## src/rtl/ms_pulse_sched_if.sv

```systemverilog
// Button, duration and status bundle between the board/top level and the
// millisecond run controller.
interface ms_pulse_sched_if #(
  parameter int CNT_W = 16
);
  logic             start;
  logic             stop;
  logic [CNT_W-1:0] dur_ms;
  logic             ms_tick;
  logic             busy;
  logic             paused;
  logic             done;
  logic [CNT_W-1:0] remaining_ms;
  logic             led;

  modport master (
    output start, stop, dur_ms,
    input  ms_tick, busy, paused, done, remaining_ms, led
  );

  modport slave (
    input  start, stop, dur_ms,
    output ms_tick, busy, paused, done, remaining_ms, led
  );
endinterface

```

## src/rtl/ms_pulse_sched.sv

```systemverilog
// Run controller for the millisecond pulse path: synchronizes the raw
// start/stop buttons, owns the CLK_HZ/TICK_HZ prescaler and counts a loaded
// duration down (or elapsed ticks up in free-run) with pause/resume.
//
//  state   | meaning
//  --------+-------------------------------------------------------------
//  S_IDLE  | no run; all outputs low, remaining 0
//  S_RUN   | prescaler advancing, ms_tick pulses, led toggles per tick
//  S_PAUSE | prescaler and remaining frozen, partial tick kept
//  S_DONE  | countdown reached 0; led held on until start or stop
module ms_pulse_sched #(
  parameter int CLK_HZ  = 50_000_000,
  parameter int TICK_HZ = 1000,
  parameter int CNT_W   = 16
) (
  input  logic              clk,
  input  logic              rst,
  ms_pulse_sched_if.slave   bus
);

  localparam int DIV  = CLK_HZ / TICK_HZ;
  localparam int PC_W = (DIV > 2) ? $clog2(DIV) : 1;
  localparam logic [PC_W-1:0] PC_MAX = PC_W'(DIV - 1);

  typedef enum logic [1:0] {
    S_IDLE  = 2'd0,
    S_RUN   = 2'd1,
    S_PAUSE = 2'd2,
    S_DONE  = 2'd3
  } state_t;

  state_t           state_q, state_d;
  logic [PC_W-1:0]  pc_q, pc_d;
  logic [CNT_W-1:0] rem_q, rem_d;
  logic             free_q, free_d;
  logic             led_q, led_d;
  logic             tick_q, tick_d;
  logic             busy_q, busy_d;
  logic             paused_q, paused_d;
  logic             done_q, done_d;

  logic start_s1_q, start_s1_d, start_s2_q, start_s2_d, start_r_q, start_r_d;
  logic stop_s1_q, stop_s1_d, stop_s2_q, stop_s2_d, stop_r_q, stop_r_d;
  logic start_p, stop_p;

  // Two-flop synchronizers plus edge registers; each press yields one pulse.
  always_comb begin
    start_s1_d = bus.start;
    start_s2_d = start_s1_q;
    start_r_d  = start_s2_q;
    stop_s1_d  = bus.stop;
    stop_s2_d  = stop_s1_q;
    stop_r_d   = stop_s2_q;
    start_p    = start_s2_q & ~start_r_q;
    stop_p     = stop_s2_q & ~stop_r_q;
  end

  // Next-state, prescaler, counter and led; stop beats start and beats a tick.
  always_comb begin
    state_d = state_q;
    pc_d    = pc_q;
    rem_d   = rem_q;
    free_d  = free_q;
    led_d   = led_q;
    tick_d  = 1'b0;

    case (state_q)
      S_IDLE: begin
        if (!stop_p && start_p) begin
          state_d = S_RUN;
          pc_d    = '0;
          rem_d   = bus.dur_ms;
          free_d  = (bus.dur_ms == '0);
          led_d   = 1'b0;
        end
      end

      S_RUN: begin
        if (stop_p) begin
          // Tick in this cycle is dropped; pc holds so the partial tick survives.
          state_d = S_PAUSE;
        end else if (pc_q == PC_MAX) begin
          tick_d = 1'b1;
          pc_d   = '0;
          led_d  = ~led_q;
          if (free_q) begin
            rem_d = rem_q + CNT_W'(1);
          end else if (rem_q == CNT_W'(1)) begin
            rem_d   = '0;
            state_d = S_DONE;
            led_d   = 1'b1;
          end else begin
            rem_d = rem_q - CNT_W'(1);
          end
        end else begin
          pc_d = pc_q + PC_W'(1);
        end
      end

      S_PAUSE: begin
        if (stop_p) begin
          state_d = S_IDLE;
          rem_d   = '0;
          led_d   = 1'b0;
        end else if (start_p) begin
          state_d = S_RUN;
        end
      end

      S_DONE: begin
        if (stop_p) begin
          state_d = S_IDLE;
          rem_d   = '0;
          led_d   = 1'b0;
        end else if (start_p) begin
          state_d = S_RUN;
          pc_d    = '0;
          rem_d   = bus.dur_ms;
          free_d  = (bus.dur_ms == '0);
          led_d   = 1'b0;
        end
      end

      default: begin
        state_d = S_IDLE;
        rem_d   = '0;
        led_d   = 1'b0;
      end
    endcase

    busy_d   = (state_d == S_RUN);
    paused_d = (state_d == S_PAUSE);
    done_d   = (state_d == S_DONE);
  end

  // State and output registers with synchronous reset.
  always_ff @(posedge clk) begin
    if (rst) begin
      state_q    <= S_IDLE;
      pc_q       <= '0;
      rem_q      <= '0;
      free_q     <= 1'b0;
      led_q      <= 1'b0;
      tick_q     <= 1'b0;
      busy_q     <= 1'b0;
      paused_q   <= 1'b0;
      done_q     <= 1'b0;
      start_s1_q <= 1'b0;
      start_s2_q <= 1'b0;
      start_r_q  <= 1'b0;
      stop_s1_q  <= 1'b0;
      stop_s2_q  <= 1'b0;
      stop_r_q   <= 1'b0;
    end else begin
      state_q    <= state_d;
      pc_q       <= pc_d;
      rem_q      <= rem_d;
      free_q     <= free_d;
      led_q      <= led_d;
      tick_q     <= tick_d;
      busy_q     <= busy_d;
      paused_q   <= paused_d;
      done_q     <= done_d;
      start_s1_q <= start_s1_d;
      start_s2_q <= start_s2_d;
      start_r_q  <= start_r_d;
      stop_s1_q  <= stop_s1_d;
      stop_s2_q  <= stop_s2_d;
      stop_r_q   <= stop_r_d;
    end
  end

  assign bus.ms_tick      = tick_q;
  assign bus.busy         = busy_q;
  assign bus.paused       = paused_q;
  assign bus.done         = done_q;
  assign bus.remaining_ms = rem_q;
  assign bus.led          = led_q;

endmodule
```

## src/flat_wrapper.sv

```systemverilog
// flat-port wrapper written by rule: the top's interface ports become plain ports
module ms_pulse_sched_flat 
#(
  parameter int CLK_HZ  = 50_000_000,
  parameter int TICK_HZ = 1000,
  parameter int CNT_W   = 16
)
  (clk, rst, bus_start, bus_stop, bus_dur_ms, bus_ms_tick, bus_busy, bus_paused, bus_done, bus_remaining_ms, bus_led);
  ms_pulse_sched_if #(.CNT_W(CNT_W)) bus_i ();
  input  logic clk;
  input  logic rst;
  input wire logic [$bits(bus_i.start)-1:0] bus_start;
  input wire logic [$bits(bus_i.stop)-1:0] bus_stop;
  input wire logic [$bits(bus_i.dur_ms)-1:0] bus_dur_ms;
  output wire logic [$bits(bus_i.ms_tick)-1:0] bus_ms_tick;
  output wire logic [$bits(bus_i.busy)-1:0] bus_busy;
  output wire logic [$bits(bus_i.paused)-1:0] bus_paused;
  output wire logic [$bits(bus_i.done)-1:0] bus_done;
  output wire logic [$bits(bus_i.remaining_ms)-1:0] bus_remaining_ms;
  output wire logic [$bits(bus_i.led)-1:0] bus_led;
  assign bus_i.start = bus_start;
  assign bus_i.stop = bus_stop;
  assign bus_i.dur_ms = bus_dur_ms;
  assign bus_ms_tick = bus_i.ms_tick;
  assign bus_busy = bus_i.busy;
  assign bus_paused = bus_i.paused;
  assign bus_done = bus_i.done;
  assign bus_remaining_ms = bus_i.remaining_ms;
  assign bus_led = bus_i.led;
  ms_pulse_sched #(.CLK_HZ(CLK_HZ), .TICK_HZ(TICK_HZ), .CNT_W(CNT_W)) u_core (.clk(clk), .rst(rst), .bus(bus_i));
endmodule
```

## config.mk

```make
export PLATFORM = ihp-sg13g2
export DESIGN_NAME = ms_pulse_sched_flat
export DESIGN_NICKNAME = d
export VERILOG_FILES = /design/src/rtl/ms_pulse_sched_if.sv /design/src/rtl/ms_pulse_sched.sv /design/src/flat_wrapper.sv
export SDC_FILE = /design/constraint.sdc
export NUM_CORES = 1
export LEC_CHECK = 0
export BUFFER_PORTS_ARGS = -buffer_cell sg13g2_buf_2
export CAP_MARGIN = 20
export CORE_UTILIZATION = 60
export CTS_BUF_LIST = sg13g2_buf_2
export DETAILED_ROUTE_END_ITERATION = 10
export HOLD_SLACK_MARGIN = 0.03
export PLACE_DENSITY = 0.91
export SYNTH_ARGS = -nofsm -noshare
export SYNTH_HDL_FRONTEND = slang
export SYNTH_SLANG_ARGS = --single-unit
```

## constraint.sdc

```tcl
create_clock -name clk -period 2.2 [get_ports clk]
set_input_delay 0.22 -clock clk [delete_from_list [all_inputs] [get_ports clk]]
set_output_delay 0.22 -clock clk [all_outputs]
set_load 0.02 [all_outputs]
```

Yosys cells after proc, flatten, opt, wreduce, memory -nomap -nowiden

Cells that the tools add are included.

Logic and storage cells: 87
Input bits: 20
Memories: 0
Flip-flop bits (word level): 46
Output and inout port bits: 21
Bits in latches: 0
Bits in writable memories: 0
Bits in read-only memories: 0

Equality and inequality tests: 15
Multiplexer cells: 37
Bitwise operators: 6
Order comparisons: 0
Shift operators: 0
Reductions and logical operators: 11
Div/mod/pow operators: 0
Multipliers: 0
$add $sub $neg: 3

Operator list:

| kind                    | count |
|---|---|
| $mux W16                | 13 |
| $pmux W16 S4            | 1 |
| $pmux W16 S3            | 1 |
| $add A16 B1 Y16 const B | 2 |
| $eq A16 B1 Y1 const B   | 1 |
| $eq A16 B16 Y1 const B  | 1 |
| $logic_not A16 Y1       | 1 |
| $sub A16 B1 Y16 const B | 1 |
| $mux W2                 | 7 |
| $mux W1                 | 12 |
| $reduce_and A5 Y1       | 2 |
| $eq A2 B2 Y1 const B    | 4 |
| $ne A2 B1 Y1 const B    | 4 |
| $pmux W2 S3             | 1 |
| $eq A2 B1 Y1 const B    | 2 |
| $ne A2 B2 Y1 const B    | 2 |
| $not A1 Y1              | 4 |
| $pmux W1 S4             | 1 |
| $reduce_and A4 Y1       | 1 |
| $ne A3 B1 Y1 const B    | 1 |
| $reduce_bool A3 Y1      | 1 |
| $reduce_or A3 Y1        | 1 |
| $and A1 B1 Y1           | 2 |
| $logic_not A2 Y1        | 1 |
| other kinds (5)         | 5 |

Depth between registers and ports, before layout

Gate-level depths: netlist (run 1).

Depth in word-level cells: 7
Gate-level depth with buffers: 9
Gate-level depth less buffers: 6

Worst setup path before layout (run 1)

OpenSTA, ideal clock, no wires.

Path kind: register -> register
Start: register u_core.pc_q[1]
End: register u_core.pc_q[15]
Setup slack: 0.937 ns
Library setup time: 0.120 ns
Data arrival time: 1.143 ns
Clock period less this slack: 1.263 ns
Buffers on the path: 0
Cell stages (with the launch flop): 7
Data required time: 2.080 ns
Path through: dfrbpq_1 -> nand4_1 -> nor4_2 -> and3_2 -> nand4_1 -> xor2_1 -> nor2_2

Word-level cells in the longest chain between the ends: 4
Elaborated cells between the ends (all ways): 5
Those cells by class: add/sub: 1; eq/ne: 1; mux: 3

Ends and longest elaborated chain:

| element                                                  | line                                       | RTL |
|---|---|---|
| start: declaration                                       | ms_pulse_sched.sv:33                       | `logic [PC_W-1:0] pc_q, pc_d;` |
| start signal: assignment                                 | ms_pulse_sched.sv:156                      | `pc_q <= pc_d;` |
| $add A16 B1 Y16 / $eq A16 B16 Y1 (equally long branches) | ms_pulse_sched.sv:96, ms_pulse_sched.sv:82 |  |
| $mux W16 (*)                                             | ms_pulse_sched.sv:82                       | `end else if (pc_q == PC_MAX) begin` |
| $mux W16 (*)                                             | ms_pulse_sched.sv:79                       | `if (stop_p) begin` |
| $pmux W16 S3 (*)                                         | ms_pulse_sched.sv:67                       | `case (state_q)` |

Every way passes the cells marked *; elsewhere a longest branch is shown, timed or not. The select of a mux whose other input is x is not followed.
A chain may end at the register's enable or synchronous reset.

Final worst setup path (run 1)

Start: register u_core.stop_s2_q (netlist: u_core.stop_r_d)
End: register u_core.rem_q[1] (netlist: u_core.bus.remaining_ms[1])

Word-level cells in the longest chain between the ends: 5
Elaborated cells between the ends (all ways): 10
Those cells by class: eq/ne: 4; mux: 2; bitwise: 1; reduce/logical: 3

Ends and longest elaborated chain:

| element                     | line                  | RTL |
|---|---|---|
| start: declaration          | ms_pulse_sched.sv:43  | `logic stop_s1_q, stop_s1_d, stop_s2_q, stop_s2_d, stop_r_q, stop_r_d;` |
| start signal: assignment    | ms_pulse_sched.sv:168 | `stop_s2_q <= stop_s2_d;` |
| $and A1 B1 Y1 (*)           | ms_pulse_sched.sv:55  | `stop_p = stop_s2_q & ~stop_r_q;` |
| $logic_not A1 Y1            | ms_pulse_sched.sv:69  | `if (!stop_p && start_p) begin` |
| $logic_and A1 B1 Y1         | ms_pulse_sched.sv:69  |  |
| $ne A2 B1 Y1 (no line)      | n/a                   |  |
| $reduce_and A5 Y1 (no line) | n/a                   |  |
| end signal: assignment      | ms_pulse_sched.sv:157 | `rem_q <= rem_d;` |
| end: declaration            | ms_pulse_sched.sv:34  | `logic [CNT_W-1:0] rem_q, rem_d;` |

Every way passes the cells marked *; elsewhere a longest branch is shown, timed or not.

==> metrics.md, run 1 <==
| Metric | Value |
|---|---|
| WL final | 9.41 mm |
| Diodes inserted | 0 |
| # hold bufs at CTS | 0 |
| Slew margin rel. | 84.0% |
| LEAKAGE | 157 nW |
| Fraction of layout cells with a size suffix above 1 | 14.5% |
| Core area | 0.00785 sq mm |
| CTS-repair resized insts | 0 |
| Vias | 2,563 |
| HP Start | bus_stop |
| Reg2reg path depth | 7 |
| Global Route Usage Sum | 8.49% |
| Worst hold path stage count | 2 |
| Critical Path Slowest Stage Cell | nor2b_1 |
| Crit path required time | 2310 ps |
| # rows | 23 |
| Yosys cell types | 36 |
| VDD IR-drop max | 3040 uV |
| Slew Viols, Final | 0 |
| Sequential Power Share | 72.0% |
| Final worst slack | 634 ps |
| NetSw | 0.000309 W |
| Worst reg2reg setup slack | 630 ps |
| DIE HEIGHT | 126 um |
| # IOs | 41 |
| Hold Crit Class | in -> reg |
| DR WL/cell | 22.8 um |
| Combinational power share | 11.9% |
| Worst Path Class, Setup | reg -> reg |
| RD Place Congestion | 0.520 |
| Clk slew on worst S/H paths | 70 ps |
| Yosys reg bits | 46 |
| Worst setup EP type | flip-flop |
| Most frequent cells in the layout | buf_2 (49), dfrbpq_1 (46), tiehi (46), nor2_1 (42), nor3_1 (27) |
| Clock Path Buffers | 2 |
| GR peak layer | Metal2 |
| Synthesized area per cell | 15.6 sq um |
| Max cap viols | 0 |
| Post-synth top area cell | dfrbpq_1 |
| Internal power | 0.00130 W |
| Worst-path cell chain | nor2b_1 -> o21ai_1 -> a22oi_1 -> nor2b_1 -> buf_1 -> a221oi_1 -> nor3_1 |
| Seq/Total Area, Yosys | 45.8% |
| RSZ-0062 raised after global routing | no |
| Fin Clk Skew | 17.7 ps |
| Largest stage delay on the critical path | 270 ps |
| Least-Margin Pin Slew | 402 ps |
| Synth warn | 1 |
| Total global routing overflow | 0 |
| CP Buf/Inv Count | 1 |
| Final setup vio count | 0 |
| Initial antenna violation count | 0 |
| Top-area cell type share of the netlist area | 45.8% |
| Die X-Extent | 126 um |
| H-tree depth | 3 |
| Via density per instance | 6.21 |
| Metal3 GRT Util | 12.6% |
| DR iter-0 viols | 152 |
| Final ANT Viol Nets | 0 |
| Final Hold Fails | 0 |
| P&R area growth vs syn | 15.0% |
| Period utilization | 71.2% |
| Worst-path maximum fanout | 8 |
| PwrDens | 285 mW/mm^2 |
| Clock Power Share | 16.2% |
| Vias in the first global route | 2,543 |
| Top FF cell, synth | dfrbpq_1 |
| Sw Share | 19.1% |
| Crit path DAT | 1680 ps |
| Top cell by count, worst path | nor2b_1 |
| # clock sinks | 46 |
| TAP cells | 0 |
| Fmax | 639 MHz |
| Total CTS buffers | 9 |
| Largest net degree at the start of global routing | 9 |
| Synth area leaders | dfrbpq_1 (46%), nor2_1 (6.2%), nor3_1 (5.0%) |
| Max-fanout violation count | 0 |
| Post-DP HPWL | 7.29 mm |
| # DRC | 0 |
| Post-Syn Area | 0.00492 sq mm |
| Pre-antenna DRT Iters | 4 |
| Tmin final | 1570 ps |
| Reg2reg end | u_core.bus.remaining_ms[1] |
| Postcts setup bufs | 0 |
| Post-Place Setup Slack | 674 ps |
| CP top delay family | simple AND/OR/NAND/NOR gates |
| Reg-to-reg startpoint | u_core.stop_r_d |
| Starting Density | 62.7% |
| Port Buf Inserts | 40 |
| Clock latency on the worst-skew pair | 270 ps |
| Critical path startpoint category | flip-flop |
| CTS root buf | buf_2 |
| First-pass GRT wire length | 15.1 mm |
| GRT Metal4 Usage | 0.392% |
| Total die area | 0.0158 sq mm |
| Commonest non-fill, non-tap cell in the layout | buf_2 |
| Post-Synthesis Cells | 316 |
| Min-Delay Endpoint | u_core.stop_s1_q |
| Nets | 433 |
| Metal2 global-route usage | 22.2% |
| CTS tree | built |
| WP depth | 7 |
| Setup_tns | 0 ps |
| Outcome | completed |
==> area by class of cell <==
type | instances | area (sq um)
fill | 396 | 2180
tie | 46 | 334
sequential | 46 | 2250
clock buffer | 9 | 81.6
clock inverter | 2 | 10.9
timing repair buffer | 57 | 486
inverter | 6 | 32.7
multi-input combinational | 247 | 2460
==> power by group through the flow <==
stage / Combinational, W / Clock (W) / Sequential (W)
detailed placement: 0.000185 / 0 / 0.00118
global route: 0.000209 / 0.000298 / 0.00116
floorplan: 0.000127 / 0 / 0.00119
global placement: 0.000181 / 0 / 0.00118
CTS: 0.000187 / 0.000266 / 0.00116
finish: 0.000191 / 0.000261 / 0.00116
==> cells in the mapped netlist, types with 4 or more instances <==
master    number
xor2_1        10
xnor2_1        9
nand4_1        8
or2_1          6
inv_1          6
nand3_1       11
buf_1          9
a21oi_1       23
nor2b_1       11
nand2b_1       9
o21ai_1       18
dfrbpq_1      46
a22oi_1       11
and2_1        14
nand2_1       11
buf_4          4
a221oi_1       9
nor4_1         7
nor3_1        27
nor2_1        42
==> stage by stage <==
| stage | instances | power [W] | utilization, % | instance area, sq um | hold slack, ps |
|---|---|---|---|---|---|
| global placement | 402 | 0.00136 | 71.0 | 5570 | 249 |
| global route | 413 | 0.00167 | 72.2 | 5660 | 74.2 |
| CTS | 413 | 0.00161 | 72.2 | 5660 | 99.8 |
| finish | 413 | 0.00161 | 72.2 | 5660 | 109 |
| detailed placement | 402 | 0.00137 | 71.0 | 5570 | 252 |
| floorplan | 361 | 0.00132 | - | 5250 | 246 |
==> worst max path at each step <==
stage	startpoint	to	slack [ps]
6_report	u_core.stop_r_d	u_core.bus.remaining_ms[1]	630
5_1_grt	u_core.stop_r_d	u_core.bus.remaining_ms[1]	510
4_1_cts	u_core.stop_r_d	u_core.bus.remaining_ms[8]	650
3_5_place_dp	u_core.stop_r_d	u_core.bus.remaining_ms[8]	670
3_3_place_gp	u_core.stop_r_d	u_core.bus.remaining_ms[8]	770
2_1_floorplan	u_core.pc_q[1]	u_core.pc_q[15]	940
==> logic make-up (layout without fill, tap and decap cells) <==
group	after synthesis	count (layout)	synth area share, %
AND/OR/NAND/NOR	164	164	30.8
buffers and inverters	22	74	4.02
AO/OA/AOI/OAI	62	62	12.9
XOR/XNOR	19	19	5.61
multiplexers	2	2	0.738
other	1	46	0.148
flip-flops	46	46	45.8
==> layer usage <==
layer	up-vias	routed length, um
Metal3	92	4040
Metal2	1165	4810
Metal4	2	547
Metal1	1304	-
Metal5	-	8
Power figures use the tool's default switching activity.
==> inputs of run 2 (changes only) <==
--- a/config.mk
+++ b/config.mk
@@ -7,11 +7,11 @@
 export LEC_CHECK = 0
 export BUFFER_PORTS_ARGS = -buffer_cell sg13g2_buf_2
 export CAP_MARGIN = 20
-export CORE_UTILIZATION = 60
+export CORE_UTILIZATION = 53
 export CTS_BUF_LIST = sg13g2_buf_2
 export DETAILED_ROUTE_END_ITERATION = 10
 export HOLD_SLACK_MARGIN = 0.03
-export PLACE_DENSITY = 0.91
+export PLACE_DENSITY = 0.86
 export SYNTH_ARGS = -nofsm -noshare
 export SYNTH_HDL_FRONTEND = slang
 export SYNTH_SLANG_ARGS = --single-unit
==> constraint.sdc (replaced) <==
create_clock -name clk -period 1.4 [get_ports clk]
set_input_delay 0.14 -clock clk [delete_from_list [all_inputs] [get_ports clk]]
set_output_delay 0.14 -clock clk [all_outputs]
set_load 0.02 [all_outputs]
==> metrics.md, run 2 (same netlist as run 1, synthesis figures left out) <==
| Metric | Value |
|---|---|
| Starting Density | 54.2% (-8.5 points) |
| Vias in the first global route | 2,539 (-0.16%) |
| Worst-path maximum fanout | 7 (-1) |
| Crit path DAT | 1450 ps (-230 ps) |
| Nets | 452 (+4.4%) |
| Clock latency on the worst-skew pair | 250 ps (-20 ps) |
| Flip-flop and latch area | 0.00225 sq mm (unchanged) |
| Slew margin rel. | 89.9% (+5.9 points) |
| RD Place Congestion | 0.489 (-6.1%) |
| Final setup vio count | 0 (unchanged) |
| Worst setup EP type | flip-flop |
| First-pass GRT wire length | 15.4 mm (+1.6%) |
| Via density per instance | 6.06 (-2.4%) |
| Diodes inserted | 0 (unchanged) |
| Final ANT Viol Nets | 0 (unchanged) |
| DR WL/cell | 22.7 um (-0.43%) |
| CTS root buf | buf_2 |
| Worst Path Class, Setup | reg -> reg |
| Max-fanout violation count | 0 (unchanged) |
| Largest net degree at the start of global routing | 9 (unchanged) |
| Pre-antenna DRT Iters | 4 (unchanged) |
| Most frequent cells in the layout | buf_2 (52), dfrbpq_1 (46), tiehi (46), nor2_1 (40), buf_1 (29) |
| Critical path startpoint category | flip-flop |
| Total CTS buffers | 9 (unchanged) |
| Crit path required time | 1520 ps (-790 ps) |
| Max cap viols | 0 (unchanged) |
| Period utilization | 94.6% (+23 points) |
| LEAKAGE | 219 nW (+40%) |
| # DRC | 0 (unchanged) |
| H-tree depth | 3 (unchanged) |
| Clock Path Buffers | 2 (unchanged) |
| P&R area growth vs syn | 20.1% |
| Area of the multi-input gates | 0.00251 sq mm (+2.1%) |
| CTS tree | built |
| # rows | 25 (+8.7%) |
| Slew Viols, Final | 0 (unchanged) |
| Die X-Extent | 131 um (+4.6%) |
| Initial antenna violation count | 0 (unchanged) |
| Least-Margin Pin Slew | 254 ps (-149 ps) |
| Post-DP HPWL | 7.51 mm (+3.1%) |
| Final Hold Fails | 0 (unchanged) |
| WL final | 9.80 mm (+4.1%) |
| DR iter-0 viols | 228 (+50%) |
| Hold Crit Class | in -> reg |
| # IOs | 41 (unchanged) |
| Total global routing overflow | 0 (unchanged) |
| Hold_ws | 76.2 ps (-32.4 ps) |
| PwrDens | 433 mW/mm^2 (+52%) |
| HP Start | rst |
| Clk slew on worst S/H paths | 80 ps (about the same) |
| Post-route core utilization | 65.1% (-7.0 points) |
| TAP cells | 0 (unchanged) |
| Worst setup path startpoint | u_core.bus.remaining_ms[3] |
| Total die area | 0.0173 sq mm (+9.4%) |
| Fraction of layout cells with a size suffix above 1 | 17.1% (+2.6 points) |
| # clock sinks | 46 (unchanged) |
| DIE HEIGHT | 131 um (+4.6%) |
| Filler cell count | 481 (+21%) |
| Core area | 0.00907 sq mm (+16%) |
| Vias | 2,617 (+2.1%) |
| Global Route Usage Sum | 7.69% (-0.79 points) |
| Outcome | completed |
| Reg-to-reg startpoint | u_core.bus.remaining_ms[3] |
| VDD IR-drop max | 6840 uV (+130%) |
| Fin Clk Skew | 19.7 ps (+1.94 ps) |
| Fmax | 755 MHz (+18%) |
| Tmin final | 1320 ps (-242 ps) |
| Port Buf Inserts | 40 (unchanged) |
| Commonest non-fill, non-tap cell in the layout | buf_2 |
==> run 2: metal layers <==
layer | wire (um) | part of all wire [%] | global-route usage [%]
Metal2 | 5140 | 52 | 19.9
Metal4 | 446 | 4.6 | 0.246
Metal3 | 4180 | 43 | 11.7
Metal5 | 35 | 0.36 | 0
==> run 2: layout make-up <==
class / instances / area share, %
multi-input cells: 247 / 42.6
flip-flops and latches: 46 / 38.1
repair buffers: 76 / 11.5
tie cells: 46 / 5.65
clock buffers: 9 / 1.38
inverters: 6 / 0.553
clock inverters: 2 / 0.184
==> run 2: worst paths after layout <==
path	depth (start not counted)	to	slack, ps
worst min register to register	1	u_core.start_r_d	270
worst max register to register	6	u_core.bus.remaining_ms[14]	80
worst min-delay path	2	u_core.bus.ms_tick	80
worst max-delay path	6	u_core.bus.remaining_ms[14]	80
==> run 2: metrics by stage <==
stage,TNS [ps],setup slack [ps],area [sq um],instances,total power [W]
after floorplan,0,137,5250,361,0.00207
after detailed placement,0,71.8,5680,412,0.00216
after global routing,-19.6,-8.57,5910,432,0.00265
after global placement,0,118,5680,412,0.00215
after CTS,0,31.1,5780,424,0.00255
final,0,76.0,5910,432,0.00256
==> run 2: power breakdown <==
group	internal, W	switching (W)
combinational	0.000134	0.000187
sequential	0.00180	0.0000244
clock	0.000132	0.000284
total	0.00206	0.000495
==> run 2: critical path: stages (launching register included) <==
cell and delay, ps:
dfrbpq_1 270, nand3_1 260, nor4_2 260, a22oi_1 150, nor3_1 110, o21ai_1 80, a21oi_1 80
==> run 2: what timing repair did <==
item | CTS | global route
resized for setup | 0 | 9
setup buffers | 0 | 7
endpoints found under the setup margin | 0 | 21
hold buffers | 1 | 1
hold endpoints to repair | 1 | 1
